==> src/rtl/rb_width_packer.sv <==
// rb_width_packer: packs RATIO narrow beats into one wide word.
// Early s_last flushes a partial word with per-lane keep bits.
module rb_width_packer #(
    parameter int IN_W  = 8,
    parameter int RATIO = 4,
    parameter int OUT_W = IN_W * RATIO
) (
    input  logic             clk,
    input  logic             rst_n,
    input  logic             s_valid,
    output logic             s_ready,
    input  logic [IN_W-1:0]  s_data,
    input  logic             s_last,
    output logic             m_valid,
    input  logic             m_ready,
    output logic [OUT_W-1:0] m_data,
    output logic [RATIO-1:0] m_keep,
    output logic             m_last,
    output logic             partial
);

    localparam int IDX_W = (RATIO > 1) ? $clog2(RATIO) : 1;

    localparam logic [0:0] ACC  = 1'b0;
    localparam logic [0:0] HOLD = 1'b1;

    logic [0:0]       state_q, state_d;
    logic [IDX_W-1:0] idx_q, idx_d;
    logic [OUT_W-1:0] data_q, data_d;
    logic [RATIO-1:0] keep_q, keep_d;
    logic             last_q, last_d;
    logic [RATIO-1:0] lane_oh;
    logic             accept;
    logic             last_lane;

    assign m_valid   = (state_q == HOLD);
    assign s_ready   = (state_q == ACC) | m_ready;
    assign accept    = s_valid & s_ready;
    assign last_lane = (idx_q == IDX_W'(RATIO - 1));
    assign m_data    = data_q;
    assign m_keep    = keep_q;
    assign m_last    = last_q;
    assign partial   = (idx_q != '0) && (state_q == ACC);

    // One-hot decode of the lane the next beat lands in
    always_comb begin
        lane_oh = '0;
        for (int k = 0; k < RATIO; k++) begin
            lane_oh[k] = (idx_q == IDX_W'(k));
        end
    end

    // Next-state: assemble lanes in ACC, present/consume word in HOLD
    always_comb begin
        state_d = state_q;
        idx_d   = idx_q;
        data_d  = data_q;
        keep_d  = keep_q;
        last_d  = last_q;
        case (state_q)
            ACC: begin
                if (accept) begin
                    for (int k = 0; k < RATIO; k++) begin
                        if (lane_oh[k]) begin
                            data_d[k*IN_W +: IN_W] = s_data;
                        end
                    end
                    keep_d = keep_q | lane_oh;
                    if (last_lane || s_last) begin
                        state_d = HOLD;
                        last_d  = s_last;
                        idx_d   = '0;
                    end else begin
                        idx_d = idx_q + 1'b1;
                    end
                end
            end
            HOLD: begin
                if (m_ready) begin
                    // Word leaves; a same-cycle beat starts a fresh word
                    data_d  = '0;
                    keep_d  = '0;
                    last_d  = 1'b0;
                    idx_d   = '0;
                    state_d = ACC;
                    if (accept) begin
                        data_d[IN_W-1:0] = s_data;
                        keep_d[0]        = 1'b1;
                        if (s_last || RATIO == 1) begin
                            state_d = HOLD;
                            last_d  = s_last;
                        end else begin
                            idx_d = IDX_W'(1);
                        end
                    end
                end
            end
            default: begin
                state_d = ACC;
            end
        endcase
    end

    // State registers, cleared asynchronously on reset
    always_ff @(posedge clk or negedge rst_n) begin
        if (!rst_n) begin
            state_q <= ACC;
            idx_q   <= '0;
            data_q  <= '0;
            keep_q  <= '0;
            last_q  <= 1'b0;
        end else begin
            state_q <= state_d;
            idx_q   <= idx_d;
            data_q  <= data_d;
            keep_q  <= keep_d;
            last_q  <= last_d;
        end
    end

endmodule

==> config.mk <==
export PLATFORM = ihp-sg13g2
export DESIGN_NAME = rb_width_packer
export DESIGN_NICKNAME = d
export VERILOG_FILES = /design/src/rtl/rb_width_packer.sv
export SDC_FILE = /design/constraint.sdc
export NUM_CORES = 1
export LEC_CHECK = 0
export BUFFER_PORTS_ARGS = -buffer_cell sg13g2_buf_2
export CAP_MARGIN = 20
export CORE_UTILIZATION = 47
export DETAILED_ROUTE_END_ITERATION = 7
export HOLD_SLACK_MARGIN = 0.05
export PLACE_DENSITY_LB_ADDON = 0.08
export SLEW_MARGIN = 20
export SYNTH_ARGS = -nofsm -noshare
export SYNTH_HDL_FRONTEND = slang
export SYNTH_SLANG_ARGS = --single-unit
export TNS_END_PERCENT = 30
==> constraint.sdc <==
create_clock -name clk -period 1.43 [get_ports clk]
set_input_delay 0.286 -clock clk [delete_from_list [all_inputs] [get_ports clk]]
set_output_delay 0.286 -clock clk [all_outputs]
set_load 0.01 [all_outputs]
=== Word level (Yosys, flattened, before mapping) ===
Index checks and enable logic that the tools add are counted.

* $add $sub $neg: 1
* Multiply operators: 0
* Divide/modulo/power cells: 0
* Order comparisons: 0
* Equal/unequal tests: 10
* Shift-type cells: 0
* Muxes and demuxes: 28
* Bitwise gates (word level): 4
* Reductions and logical operators: 10

{| class="wikitable"
|+ Operators with widths
! kind !! number
|-
| $mux W32 || 2
|-
| $pmux W32 S2 || 1
|-
| $mux W8 || 5
|-
| $reduce_and A3 Y1 || 5
|-
| $ne A2 B2 Y1 const B || 6
|-
| $mux W1 || 11
|-
| $mux W4 || 2
|-
| $pmux W4 S2 || 1
|-
| $mux W2 || 3
|-
| $eq A2 B2 Y1 const B || 2
|-
| $or A4 B4 Y4 || 1
|-
| $pmux W1 S2 || 2
|-
| $pmux W2 S2 || 1
|-
| $add A2 B1 Y2 const B || 1
|-
| $eq A2 B1 Y1 const B || 1
|-
| $logic_not A2 Y1 || 1
|-
| $ne A2 B1 Y1 const B || 1
|-
| $reduce_and A2 Y1 || 1
|-
| $reduce_bool A2 Y1 || 1
|-
| $and A1 B1 Y1 || 1
|-
| $logic_and A1 B1 Y1 || 1
|-
| $logic_or A1 B1 Y1 || 1
|-
| $not A1 Y1 || 1
|-
| $or A1 B1 Y1 || 1
|}

* Flip-flop bits (word level): 40
* Bits in latches: 0
* Bits in writable memories: 0
* Bits in read-only memories: 0
* Bits of input ports: 13
* Output and inout bits: 40
* Logic and storage cells: 61
* Memories: 0

=== Depth between registers and ports, before layout ===
Gate-level depths: netlist of the first run.

* Word-level depth: 6
* Depth in mapped cells: 6
* Gate-level depth less buffers: 4

=== Least setup slack after synthesis of the first run ===
No wires, ideal clock.

* Kind: input-to-reg
* Start point: input port s_valid
* End point: register data_q[0] (netlist: m_data[0])
* Setup time: 0.117 ns
* Data arrival time: 0.776 ns
* Required time: 1.313 ns
* Slack: 0.537 ns
* Cell stages on the path: 5
* Buffers on the path: 2
* Cell sequence: buf_8 -> nor2b_2 -> buf_8 -> a21oi_2 -> a21o_1

* Longest elaborated chain between the ends: 4
* Elaborated cells between the ends (all ways): 6
* Those cells by class: 1 x eq/ne; 3 x mux; 1 x bitwise; 1 x reduce/logical

{| class="wikitable"
|+ Ends and longest elaborated chain
! element !! line !! text
|-
| start: declaration || 10 || <nowiki>input logic s_valid,</nowiki>
|-
| $and A1 B1 Y1 (*) || 38 || <nowiki>assign accept = s_valid & s_ready;</nowiki>
|-
| $mux W8 || 86 || <nowiki>if (accept) begin</nowiki>
|-
| $mux W32 || 79 || <nowiki>if (m_ready) begin</nowiki>
|-
| $pmux W32 S2 || 60 || <nowiki>case (state_q)</nowiki>
|-
| end signal: assignment || 115 || <nowiki>data_q <= data_d;</nowiki>
|-
| end: declaration || 29 || <nowiki>logic [OUT_W-1:0] data_q, data_d;</nowiki>
|}

Mark *: on every way between the ends. The rest lies on a longest branch, timed or not. The select of a mux whose other input is x is not followed.
A chain may end at the register's enable or synchronous reset.

=== Final worst setup path of the first run ===
* Start point: register state_q (netlist: m_valid)
* End point: output port s_ready

* Longest elaborated chain between the ends: 2

{| class="wikitable"
|+ Ends and longest elaborated chain
! element !! line !! text
|-
| start: declaration || 27 || <nowiki>logic [0:0] state_q, state_d;</nowiki>
|-
| start signal: assignment || 113 || <nowiki>state_q <= state_d;</nowiki>
|-
| $not A1 Y1 || -- ||
|-
| $or A1 B1 Y1 || 37 || <nowiki>assign s_ready = (state_q == ACC) | m_ready;</nowiki>
|-
| end: declaration || 11 || <nowiki>output logic s_ready,</nowiki>
|}

Every way passes these cells.

==> results by group, run 1 <==
STA
  • Setup violations, final: 0
  • Fmax achieved: a little under 0.8 GHz
  • RSZ-0062 raised after global routing: false
  • Setup ws final: between 150 and 200 ps
  • Max-fanout violation count: 0
  • Crit path time final: 1260 ps
  • Hold Violations, Final: 0
  • Worst slew margin: 90.0%
  • Setup_tns: 0 ps
  • Worst hold slack: 262 ps
  • Setup Skew: 6.17 ps
  • Worst-Margin Slew: 251 ps
  • Final period util: about nine tenths
  • Slew Limit Fails: 0

Clocking
  • # clock sinks: 40
  • Post-CTS setup buffers: 0
  • Clk slew on worst S/H paths: around 40 ps
  • Root Buffer: buf_4
  • CTS Buffer Depth: 2
  • Post-CTS sizing: 0
  • Htree depth: 3
  • CTS buffer count: 9
  • Clock Latency Late Sink: 220 ps
  • CTS tree: done
  • CTS Hold Bufs: 0

Floorplanning
  • Die H: between 100 and 150 µm
  • # rows: 22
  • Die area: between 0.01 and 0.015 mm²
  • TAP cells: 0
  • Die width: 122 µm
  • Starting Density: 49.3%
  • Core Region: 0.00715 mm²
  • Number of top-level pins: 53

Drt
  • Wl on Metal2: 3680 µm
  • Drt total wl: 7350 µm
  • Metal4 Wirelength: 301 µm
  • Antenna viol nets, final: 0
  • Drt drc: 0
  • First-pass DRT Iterations: 4
  • Drt wl/cell: 27.3 µm
  • DR WL Metal3: 3370 µm
  • Via density: ~6.4
  • DR iter-0 viols: about 90
  • Vias: 1723

Power and ir drop
  • Max IR drop VDD: 0.00497 V
  • Power Dens Cells: 661 mW/mm²
  • Lkg Pwr: 212 nW
  • Power, Total: 2.70 mW

Yosys
  • Yosys cell types: 21
  • Sequential share of the synthesized area: 55.6%
  • Post-synthesis cell count: 196
  • Syn_nets: 209
  • YS warnings: 1
  • Mapped Avg Cell Area: approximately 18 µm²
  • Mapped Area: 0.00352 mm²
  • #FFs+latches synth: 40

Worst setup path
  • Slowest CP cell: dfrbpq_1
  • Worst r2r src: m_valid$_DFF_PN0_
  • CP startpoint kind: flip-flop
  • Crit path required time: ~1100 ps
  • FF-to-FF path depth: 4
  • R2r setup slk: 370 ps
  • Reg-to-reg endpoint: m_data[8]$_DFFE_PN0P_
  • Crit path max fanout: 8
  • Crit path kind: reg2out
  • CP max stage delay: 270 ps
  • Setup crit end kind: output pin
  • CP arrival: 980 ps
  • Worst path cell trace: buf_1 > nor2b_2 > inv_1 > buf_2

Placement
  • Area post-placement: 0.00395 mm²
  • DP HPWL: 5730 µm
  • Gpl congestion: 0.489
  • Placed Cells: 260
  • Port bufs: 52
  • Pre-CTS setup slack: around 290 ps

Run status
  • Outcome: complete, no violations

Final layout
  • Cell area after layout: 0.00409 mm²
  • FF/Latch Area: 0.00196 mm²
  • Share of cells above drive strength 1: 25.3%
  • Nets: ~280
  • Area of the multi-input gates: 0.00128 mm²
  • N_diodes: 0
  • Utilization after layout: 57.2%
  • Syn-to-layout area delta: 16.0%
  • Fillcell total: 397
  • Final Non-Filler Cells: 269

Hold path
  • Worst Hold Path EP: m_last$_DFFE_PN0P_
  • Class of the worst hold path: in2reg
  • Hold path cells: 3
  • Hold Crit Start: s_last

GRT
  • Vias in the first global route: 1753
  • Pin count of the biggest net entering global routing: 9
  • GRT Overall Usage: 7.16%
  • First-pass GRT wire length: 11500 µm
  • Gr ovfl total: 0
  • Initial antenna violation count: 0

Run
  • Max_cap viols: 0
-- synthesized netlist by cell type --
cell type / count / area share [%]
dfrbpq_1: 40 / 56
a21oi_1: 36 / 9.3
o21ai_1: 29 / 7.5
nand3_1: 26 / 6.7
nand2_1: 11 / 2.3
a21o_1: 10 / 3.6
buf_8: 6 / 4.0
inv_1: 5 / 0.77
buf_2: 4 / 1.0
buf_4: 4 / 1.6
nand2b_1: 4 / 1.0
buf_1: 3 / 0.62
mux2_1: 3 / 1.5
nor2_1: 3 / 0.62
nor2b_1: 3 / 0.77
a22oi_1: 2 / 0.62
and2_1: 2 / 0.51
nor2b_2: 2 / 0.72
a21oi_2: 1 / 0.41
nand2b_2: 1 / 0.41
or3_1: 1 / 0.36
-- registers in the layout (all words and copies together), names as in the netlist --
register  flops
idx_q         2
m_data       32
m_keep        4
m_valid       1
m_last        1
-- area by class of cell --
class | count | share of cell area (%)
multi-input cells | 134 | 31.4
inverters | 5 | 0.666
clock buffers | 9 | 3.20
repair buffers | 81 | 16.8
flip-flops and latches | 40 | 48.0
-- cells in the final DEF (no fill, tap or decap), drive strengths merged --
| master | n |
|---|---|
| a22oi | 2 |
| nand2b | 5 |
| mux2 | 3 |
| nor2 | 3 |
| dfrbpq | 40 |
| inv | 5 |
| nand3 | 26 |
| o21ai | 29 |
| nor2b | 5 |
| a21o | 10 |
| and2 | 2 |
| a21oi | 37 |
| or3 | 1 |
| nand2 | 11 |
| buf | 90 |
-- logic make-up after synthesis --
group                  count (synthesis)  synth area share [%]
AOI/OAI and AO/OA                     78                  21.4
buffers and inverters                 22                  8.08
DFF                                   40                  55.6
muxes                                  3                  1.54
and+or+nand+nor                       53                  13.4
-- layer usage --
layer   GRT usage (%)  vias up  part of all wire [%]
Metal1              -      870                     -
Metal3           11.3       45                    46
Metal4              0        0                   4.1
Metal2           18.1      808                    50
Metal5              0        -                     0
-- critical path, delay by kind of cell (launching register included) --
family / cells / cell delay (ps)
buffers and inverters: 3 / 310
DFF: 1 / 270
and+or+nand+nor: 1 / 170
-- power by group --
part	switching, mW	total, mW	internal [mW]
Clock	0.239	0.470	0.230
Sequential	0.0635	1.78	1.72
Combinational	0.253	0.446	0.193
-- worst max-delay path by stage --
stage,slack [ps],startpoint,to,depth (start not counted)
after floorplan,540,s_valid,m_data[0]$_DFFE_PN0P_,5
after global placement,340,m_ready,m_data[11]$_DFFE_PN0P_,5
after detailed placement,290,m_ready,m_data[10]$_DFFE_PN0P_,5
after CTS,90,m_valid$_DFF_PN0_,s_ready,4
after global routing,50,m_valid$_DFF_PN0_,s_ready,4
final,170,m_valid$_DFF_PN0_,s_ready,4
No activity file was read; power rests on OpenSTA's default activity.
==> inputs of run 2 (changes only) <==
PLACE_DENSITY = 0.73   (was unset)
PLACE_DENSITY_LB_ADDON = unset   (was 0.08)
==> results by group, run 2 (synthesis gave the netlist of run 1 again) <==
Placement
  • Pre-CTS setup slack: 219 ps (-68.8 ps)
  • Area post-placement: 0.00394 mm² (-0.18%)
  • Port bufs: 52 (unchanged)
  • DP HPWL: 5840 µm (+2.0%)
  • Gpl congestion: 0.473 (-3.3%)

Clocking
  • CTS Hold Bufs: 0 (unchanged)
  • Htree depth: 3 (unchanged)
  • # clock sinks: 40 (unchanged)
  • CTS buffer count: 9 (unchanged)
  • Post-CTS sizing: 0 (unchanged)
  • Post-CTS setup buffers: 0 (unchanged)
  • Root Buffer: buf_4
  • CTS tree: done
  • Clock Latency Late Sink: 230 ps (about the same)
  • Clk slew on worst S/H paths: 40 ps (about the same)
  • CTS Buffer Depth: 2 (unchanged)

STA
  • Worst-Margin Slew: 257 ps (+5.95 ps)
  • Final period util: 86.7% (-1.7 points)
  • Setup violations, final: 0 (unchanged)
  • Slew Limit Fails: 0 (unchanged)
  • Setup Skew: 4.88 ps (-1.29 ps)
  • Worst slew margin: 89.8% (-0.24 points)
  • Setup ws final: 190 ps (+24.3 ps)
  • Fmax achieved: 0.807 GHz (+2.0%)
  • Max-fanout violation count: 0 (unchanged)
  • RSZ-0062 raised after global routing: false
  • Crit path time final: 1240 ps (-24.3 ps)
  • Hold Violations, Final: 0 (unchanged)
  • Setup_tns: 0 ps (unchanged)

Run
  • Max_cap viols: 0 (unchanged)

Worst setup path
  • R2r setup slk: 310 ps (-60 ps)
  • Crit path kind: reg2out
  • CP max stage delay: 230 ps (-40 ps)
  • Buffers & Inverters on Critical Path: 2 (-1)
  • Reg-to-reg endpoint: m_data[6]$_DFFE_PN0P_
  • Worst r2r src: idx_q[0]$_DFFE_PN0P_
  • Worst path cell trace: buf_1 > nor2_1 > nor2_1 > buf_2
  • Crit path required time: 1140 ps (about the same)
  • Crit path max-delay family: buffers and inverters
  • Setup crit end kind: output pin
  • FF-to-FF path depth: 5 (+1)
  • Most frequent CP cell: nor2_1
  • Slowest CP cell: dfrbpq_1
  • CP arrival: 950 ps (-30 ps)
  • CP startpoint kind: flip-flop
  • Crit path max fanout: 7 (-1)

Power and ir drop
  • Lkg Pwr: 210 nW (-0.84%)
  • Max IR drop VDD: 0.00381 V (-23%)
  • Power, Total: 2.70 mW (-0.15%)
  • Power Dens Cells: 662 mW/mm² (+0.12%)

Floorplanning
  • TAP cells: 0 (unchanged)
  • Die width: 122 µm (unchanged)
  • Starting Density: 49.3% (unchanged)
  • Number of top-level pins: 53 (unchanged)
  • Die area: 0.0148 mm² (unchanged)
  • Core Region: 0.00715 mm² (unchanged)
  • # rows: 22 (unchanged)
  • Die H: 122 µm (unchanged)

GRT
  • Vias in the first global route: 1749 (-0.23%)
  • GRT Overall Usage: 7.20% (+0.035 points)
  • First-pass GRT wire length: 11500 µm (about the same)
  • Initial antenna violation count: 0 (unchanged)
  • Gr ovfl total: 0 (unchanged)
  • Pin count of the biggest net entering global routing: 9 (unchanged)

Final layout
  • N_diodes: 0 (unchanged)
  • Syn-to-layout area delta: 15.7%
  • Utilization after layout: 57.0% (-0.15 points)
  • Share of cells above drive strength 1: 25.0% (-0.28 points)
  • Cell area after layout: 0.00408 mm² (-0.27%)
  • Nets: 283 (-0.35%)
  • Most frequent cells in the layout: buf_2, dfrbpq_1, a21oi_1
  • Largest register FFs: 32 (unchanged)
  • Commonest non-fill, non-tap cell in the layout: buf_2

Drt
  • Via density: 6.32 (-1.4%)
  • Drt drc: 0 (unchanged)
  • DR iter-0 viols: 130 (+43%)
  • First-pass DRT Iterations: 4 (unchanged)
  • Wl on Metal2: 3830 µm (+4.2%)
  • DR WL Metal3: 3520 µm (+4.5%)
  • Metal4 Wirelength: 76 µm (-75%)
  • Drt total wl: 7430 µm (+1.1%)
  • Drt wl/cell: 27.7 µm (+1.5%)
  • Antenna viol nets, final: 0 (unchanged)
  • Vias: 1693 (-1.7%)
  • Top layer in use: Metal4

Hold path
  • Hold Crit Start: s_last
  • Class of the worst hold path: in2reg
  • Worst Hold Path EP: m_last$_DFFE_PN0P_
  • Hold path cells: 3 (unchanged)

Run status
  • Outcome: complete, no violations
## run 2: cell count changes in the layout (fill, tap and decap cells not counted), sizes merged
cell  delta
buf      -1
## run 2: worst max-delay path by stage
| stage | from | endpoint | slack (ps) | cells past startpoint |
|---|---|---|---|---|
| final | idx_q[0]$_DFFE_PN0P_ | partial | 190 | 4 |
| after global placement | s_valid | m_data[18]$_DFFE_PN0P_ | 280 | 6 |
| after detailed placement | s_valid | m_data[16]$_DFFE_PN0P_ | 220 | 6 |
| after floorplan | s_valid | m_data[0]$_DFFE_PN0P_ | 540 | 5 |
| after global routing | idx_q[0]$_DFFE_PN0P_ | partial | 110 | 4 |
| after CTS | idx_q[0]$_DFFE_PN0P_ | partial | 210 | 4 |
## run 2: area by class of cell
cell class              instances  area (µm²)
clock buffers                   9         131
fillers                       407        3070
inverters                       5        27.2
multi-input cells             134        1280
flip-flops and latches         40        1960
repair buffers                 80         679
## run 2: through the flow
stage,std cells,hold WS [ps]
final,268,248
after global routing,268,253
after CTS,268,243
after detailed placement,259,286
after global placement,259,282
after floorplan,196,287
## run 2: layer usage
metal / up-vias / global-route usage (%)
Metal3: 24 / 11.2
Metal2: 797 / 18.5
Metal1: 872 / -
Metal5: - / 0
Metal4: 0 / 0
## run 2: where the power goes
group,internal [mW],switching [mW]
logic,0.192,0.255
registers,1.72,0.0585
clock network,0.230,0.240
## run 2: worst reg2reg max path: stages (launching register included)
cell	delay (ps)
dfrbpq_1	230
buf_1	200
nor2_1	130
a21oi_2	110
buf_1	190
a21o_1	150
==> inputs of run 3 (changes only) <==
CELL_PAD_IN_SITES_DETAIL_PLACEMENT = 1   (was unset)
CELL_PAD_IN_SITES_GLOBAL_PLACEMENT = 1   (was unset)
CORE_UTILIZATION = 46   (was 47)
PLACE_DENSITY = 0.87   (was 0.73)
==> results by group, run 3 (synthesis gave the netlist of run 1 again) <==
Worst setup path
  • Crit path kind: reg2out
  • CP arrival: 1000 ps (+50 ps)
  • Worst r2r src: m_valid$_DFF_PN0_
  • Setup crit end kind: output pin
  • Crit path max fanout: 8 (+1)
  • Worst Setup SP: m_valid$_DFF_PN0_
  • CP startpoint kind: flip-flop
  • Crit path required time: 1140 ps (about the same)

Final layout
  • Cell area after layout: 0.00408 mm² (about the same)
  • Nets: 281 (-0.71%)
  • Share of cells above drive strength 1: 25.2% (+0.19 points)
  • Most frequent cells in the layout: buf_2, dfrbpq_1, a21oi_1
  • Syn-to-layout area delta: 15.7% (about the same)
  • Utilization after layout: 56.4% (-0.61 points)
  • N_diodes: 0 (unchanged)
  • Largest register FFs: 32 (unchanged)
  • Final Non-Filler Cells: 266 (-0.75%)
  • Commonest non-fill, non-tap cell in the layout: buf_2

Power and ir drop
  • Lkg Pwr: 189 nW (-10%)
  • Power Dens Cells: 663 mW/mm² (+0.26%)
  • Power Internal: 2.15 mW (+0.11%)
  • Power, Total: 2.71 mW (+0.30%)
  • Sequential power share: 65.9% (about the same)
  • Part of the power in combinational logic: 16.7% (about the same)
  • Clk pwr share: 17.5% (about the same)
  • Net switching power: 0.559 mW (+1.1%)
  • Sw Share: 20.7% (+0.16 points)
  • Max IR drop VDD: 0.00268 V (-30%)

STA
  • Worst hold slack: 260 ps (+11.8 ps)
  • Max-fanout violation count: 0 (unchanged)
  • Final period util: 90.1% (+3.4 points)
  • Setup Skew: 4.79 ps (-0.0877 ps)
  • Slew Limit Fails: 0 (unchanged)
  • Worst slew margin: 90.3% (+0.56 points)
  • Hold Violations, Final: 0 (unchanged)
  • Crit path time final: 1290 ps (+49.0 ps)
  • RSZ-0062 raised after global routing: false
  • Fmax achieved: 0.776 GHz (-3.8%)
  • Worst-Margin Slew: 243 ps (-14.1 ps)
  • Setup violations, final: 0 (unchanged)
  • Setup_tns: 0 ps (unchanged)
  • Setup ws final: 141 ps (-49.0 ps)

GRT
  • GRT Overall Usage: 7.39% (+0.19 points)
  • Grt peak-use layer: Metal2
  • Initial antenna violation count: 0 (unchanged)
  • Pin count of the biggest net entering global routing: 9 (unchanged)
  • First-pass GRT wire length: 12400 µm (+7.5%)
  • Metal2 usage: 19.6% (+1.1 points)
  • Metal3 usage: 11.0% (-0.15 points)
  • Gr ovfl total: 0 (unchanged)
  • Metal4 Track Usage GR: 0.0614% (+0.061 points)
  • Vias in the first global route: 1811 (+3.5%)

Clocking
  • CTS tree: done
  • CTS Buffer Depth: 2 (unchanged)
  • # clock sinks: 40 (unchanged)
  • Clk slew on worst S/H paths: 40 ps (about the same)
  • Root Buffer: buf_4
  • CTS buffer count: 9 (unchanged)
  • Htree depth: 3 (unchanged)
  • Post-CTS setup buffers: 0 (unchanged)
  • CTS Hold Bufs: 0 (unchanged)
  • Post-CTS sizing: 0 (unchanged)
  • Clock Latency Late Sink: 230 ps (about the same)

Floorplanning
  • # rows: 22 (unchanged)
  • Die area: 0.0150 mm² (+1.5%)
  • Die width: 123 µm (+0.77%)
  • Die H: 123 µm (+0.77%)
  • Core Region: 0.00722 mm² (+1.1%)
  • TAP cells: 0 (unchanged)
  • Starting Density: 48.8% (-0.54 points)
  • Number of top-level pins: 53 (unchanged)

Placement
  • Port bufs: 52 (unchanged)
  • DP HPWL: 6120 µm (+4.8%)
  • Pre-CTS setup slack: 286 ps (+67.2 ps)
  • Placed Cells: 257 (-0.77%)
  • Area post-placement: 0.00394 mm² (about the same)
  • Gpl congestion: 0.496 (+4.8%)

Drt
  • Via density: 6.32 (about the same)
  • Drt drc: 0 (unchanged)
  • Drt total wl: 7860 µm (+5.8%)
  • Drt wl/cell: 29.5 µm (+6.6%)
  • First-pass DRT Iterations: 4 (unchanged)
  • Antenna viol nets, final: 0 (unchanged)
  • DR iter-0 viols: 82 (-37%)
  • Vias: 1680 (-0.77%)

Hold path
  • Hold Crit Start: s_last
  • Class of the worst hold path: in2reg

Run
  • Max_cap viols: 0 (unchanged)

Run status
  • Outcome: complete, no violations
-- run 3: power by group through the flow --
stage | combinational, mW | clock, mW | sequential, mW
after floorplan | 0.241 | 0 | 1.82
after global placement | 0.446 | 0 | 1.79
after detailed placement | 0.454 | 0 | 1.80
after CTS | 0.459 | 0.484 | 1.78
after global routing | 0.502 | 0.530 | 1.79
final | 0.451 | 0.472 | 1.78
-- run 3: area by class of cell --
type                    instances  area, µm²
fillers                       516       3150
flip-flops and latches         40       1960
multi-input cells             134       1280
repair buffers                 78        677
clock buffers                   9        131
inverters                       5       27.2
-- run 3: final timing paths --
| path | endpoint | slack [ps] | cells past startpoint |
|---|---|---|---|
| max | s_ready | 140 | 4 |
| min | m_last$_DFFE_PN0P_ | 260 | 3 |
| max reg2reg | m_data[11]$_DFFE_PN0P_ | 360 | 4 |
| min reg2reg | m_keep[3]$_DFFE_PN0P_ | 290 | 2 |
| max in group asynchronous | m_data[23]$_DFFE_PN0P_ | 740 | 3 |
| min in group asynchronous | m_data[2]$_DFFE_PN0P_ | 310 | 1 |
-- run 3: layer usage --
metal | vias up | wire length [µm]
Metal2 | 785 | 4240
Metal5 | - | 0
Metal1 | 867 | -
Metal3 | 28 | 3450
Metal4 | 0 | 169
-- run 3: worst max-delay path: stages (launching register included) --
cell and delay [ps]:
dfrbpq_1 270, buf_1 180, nor2b_2 170, inv_1 60, buf_2 90
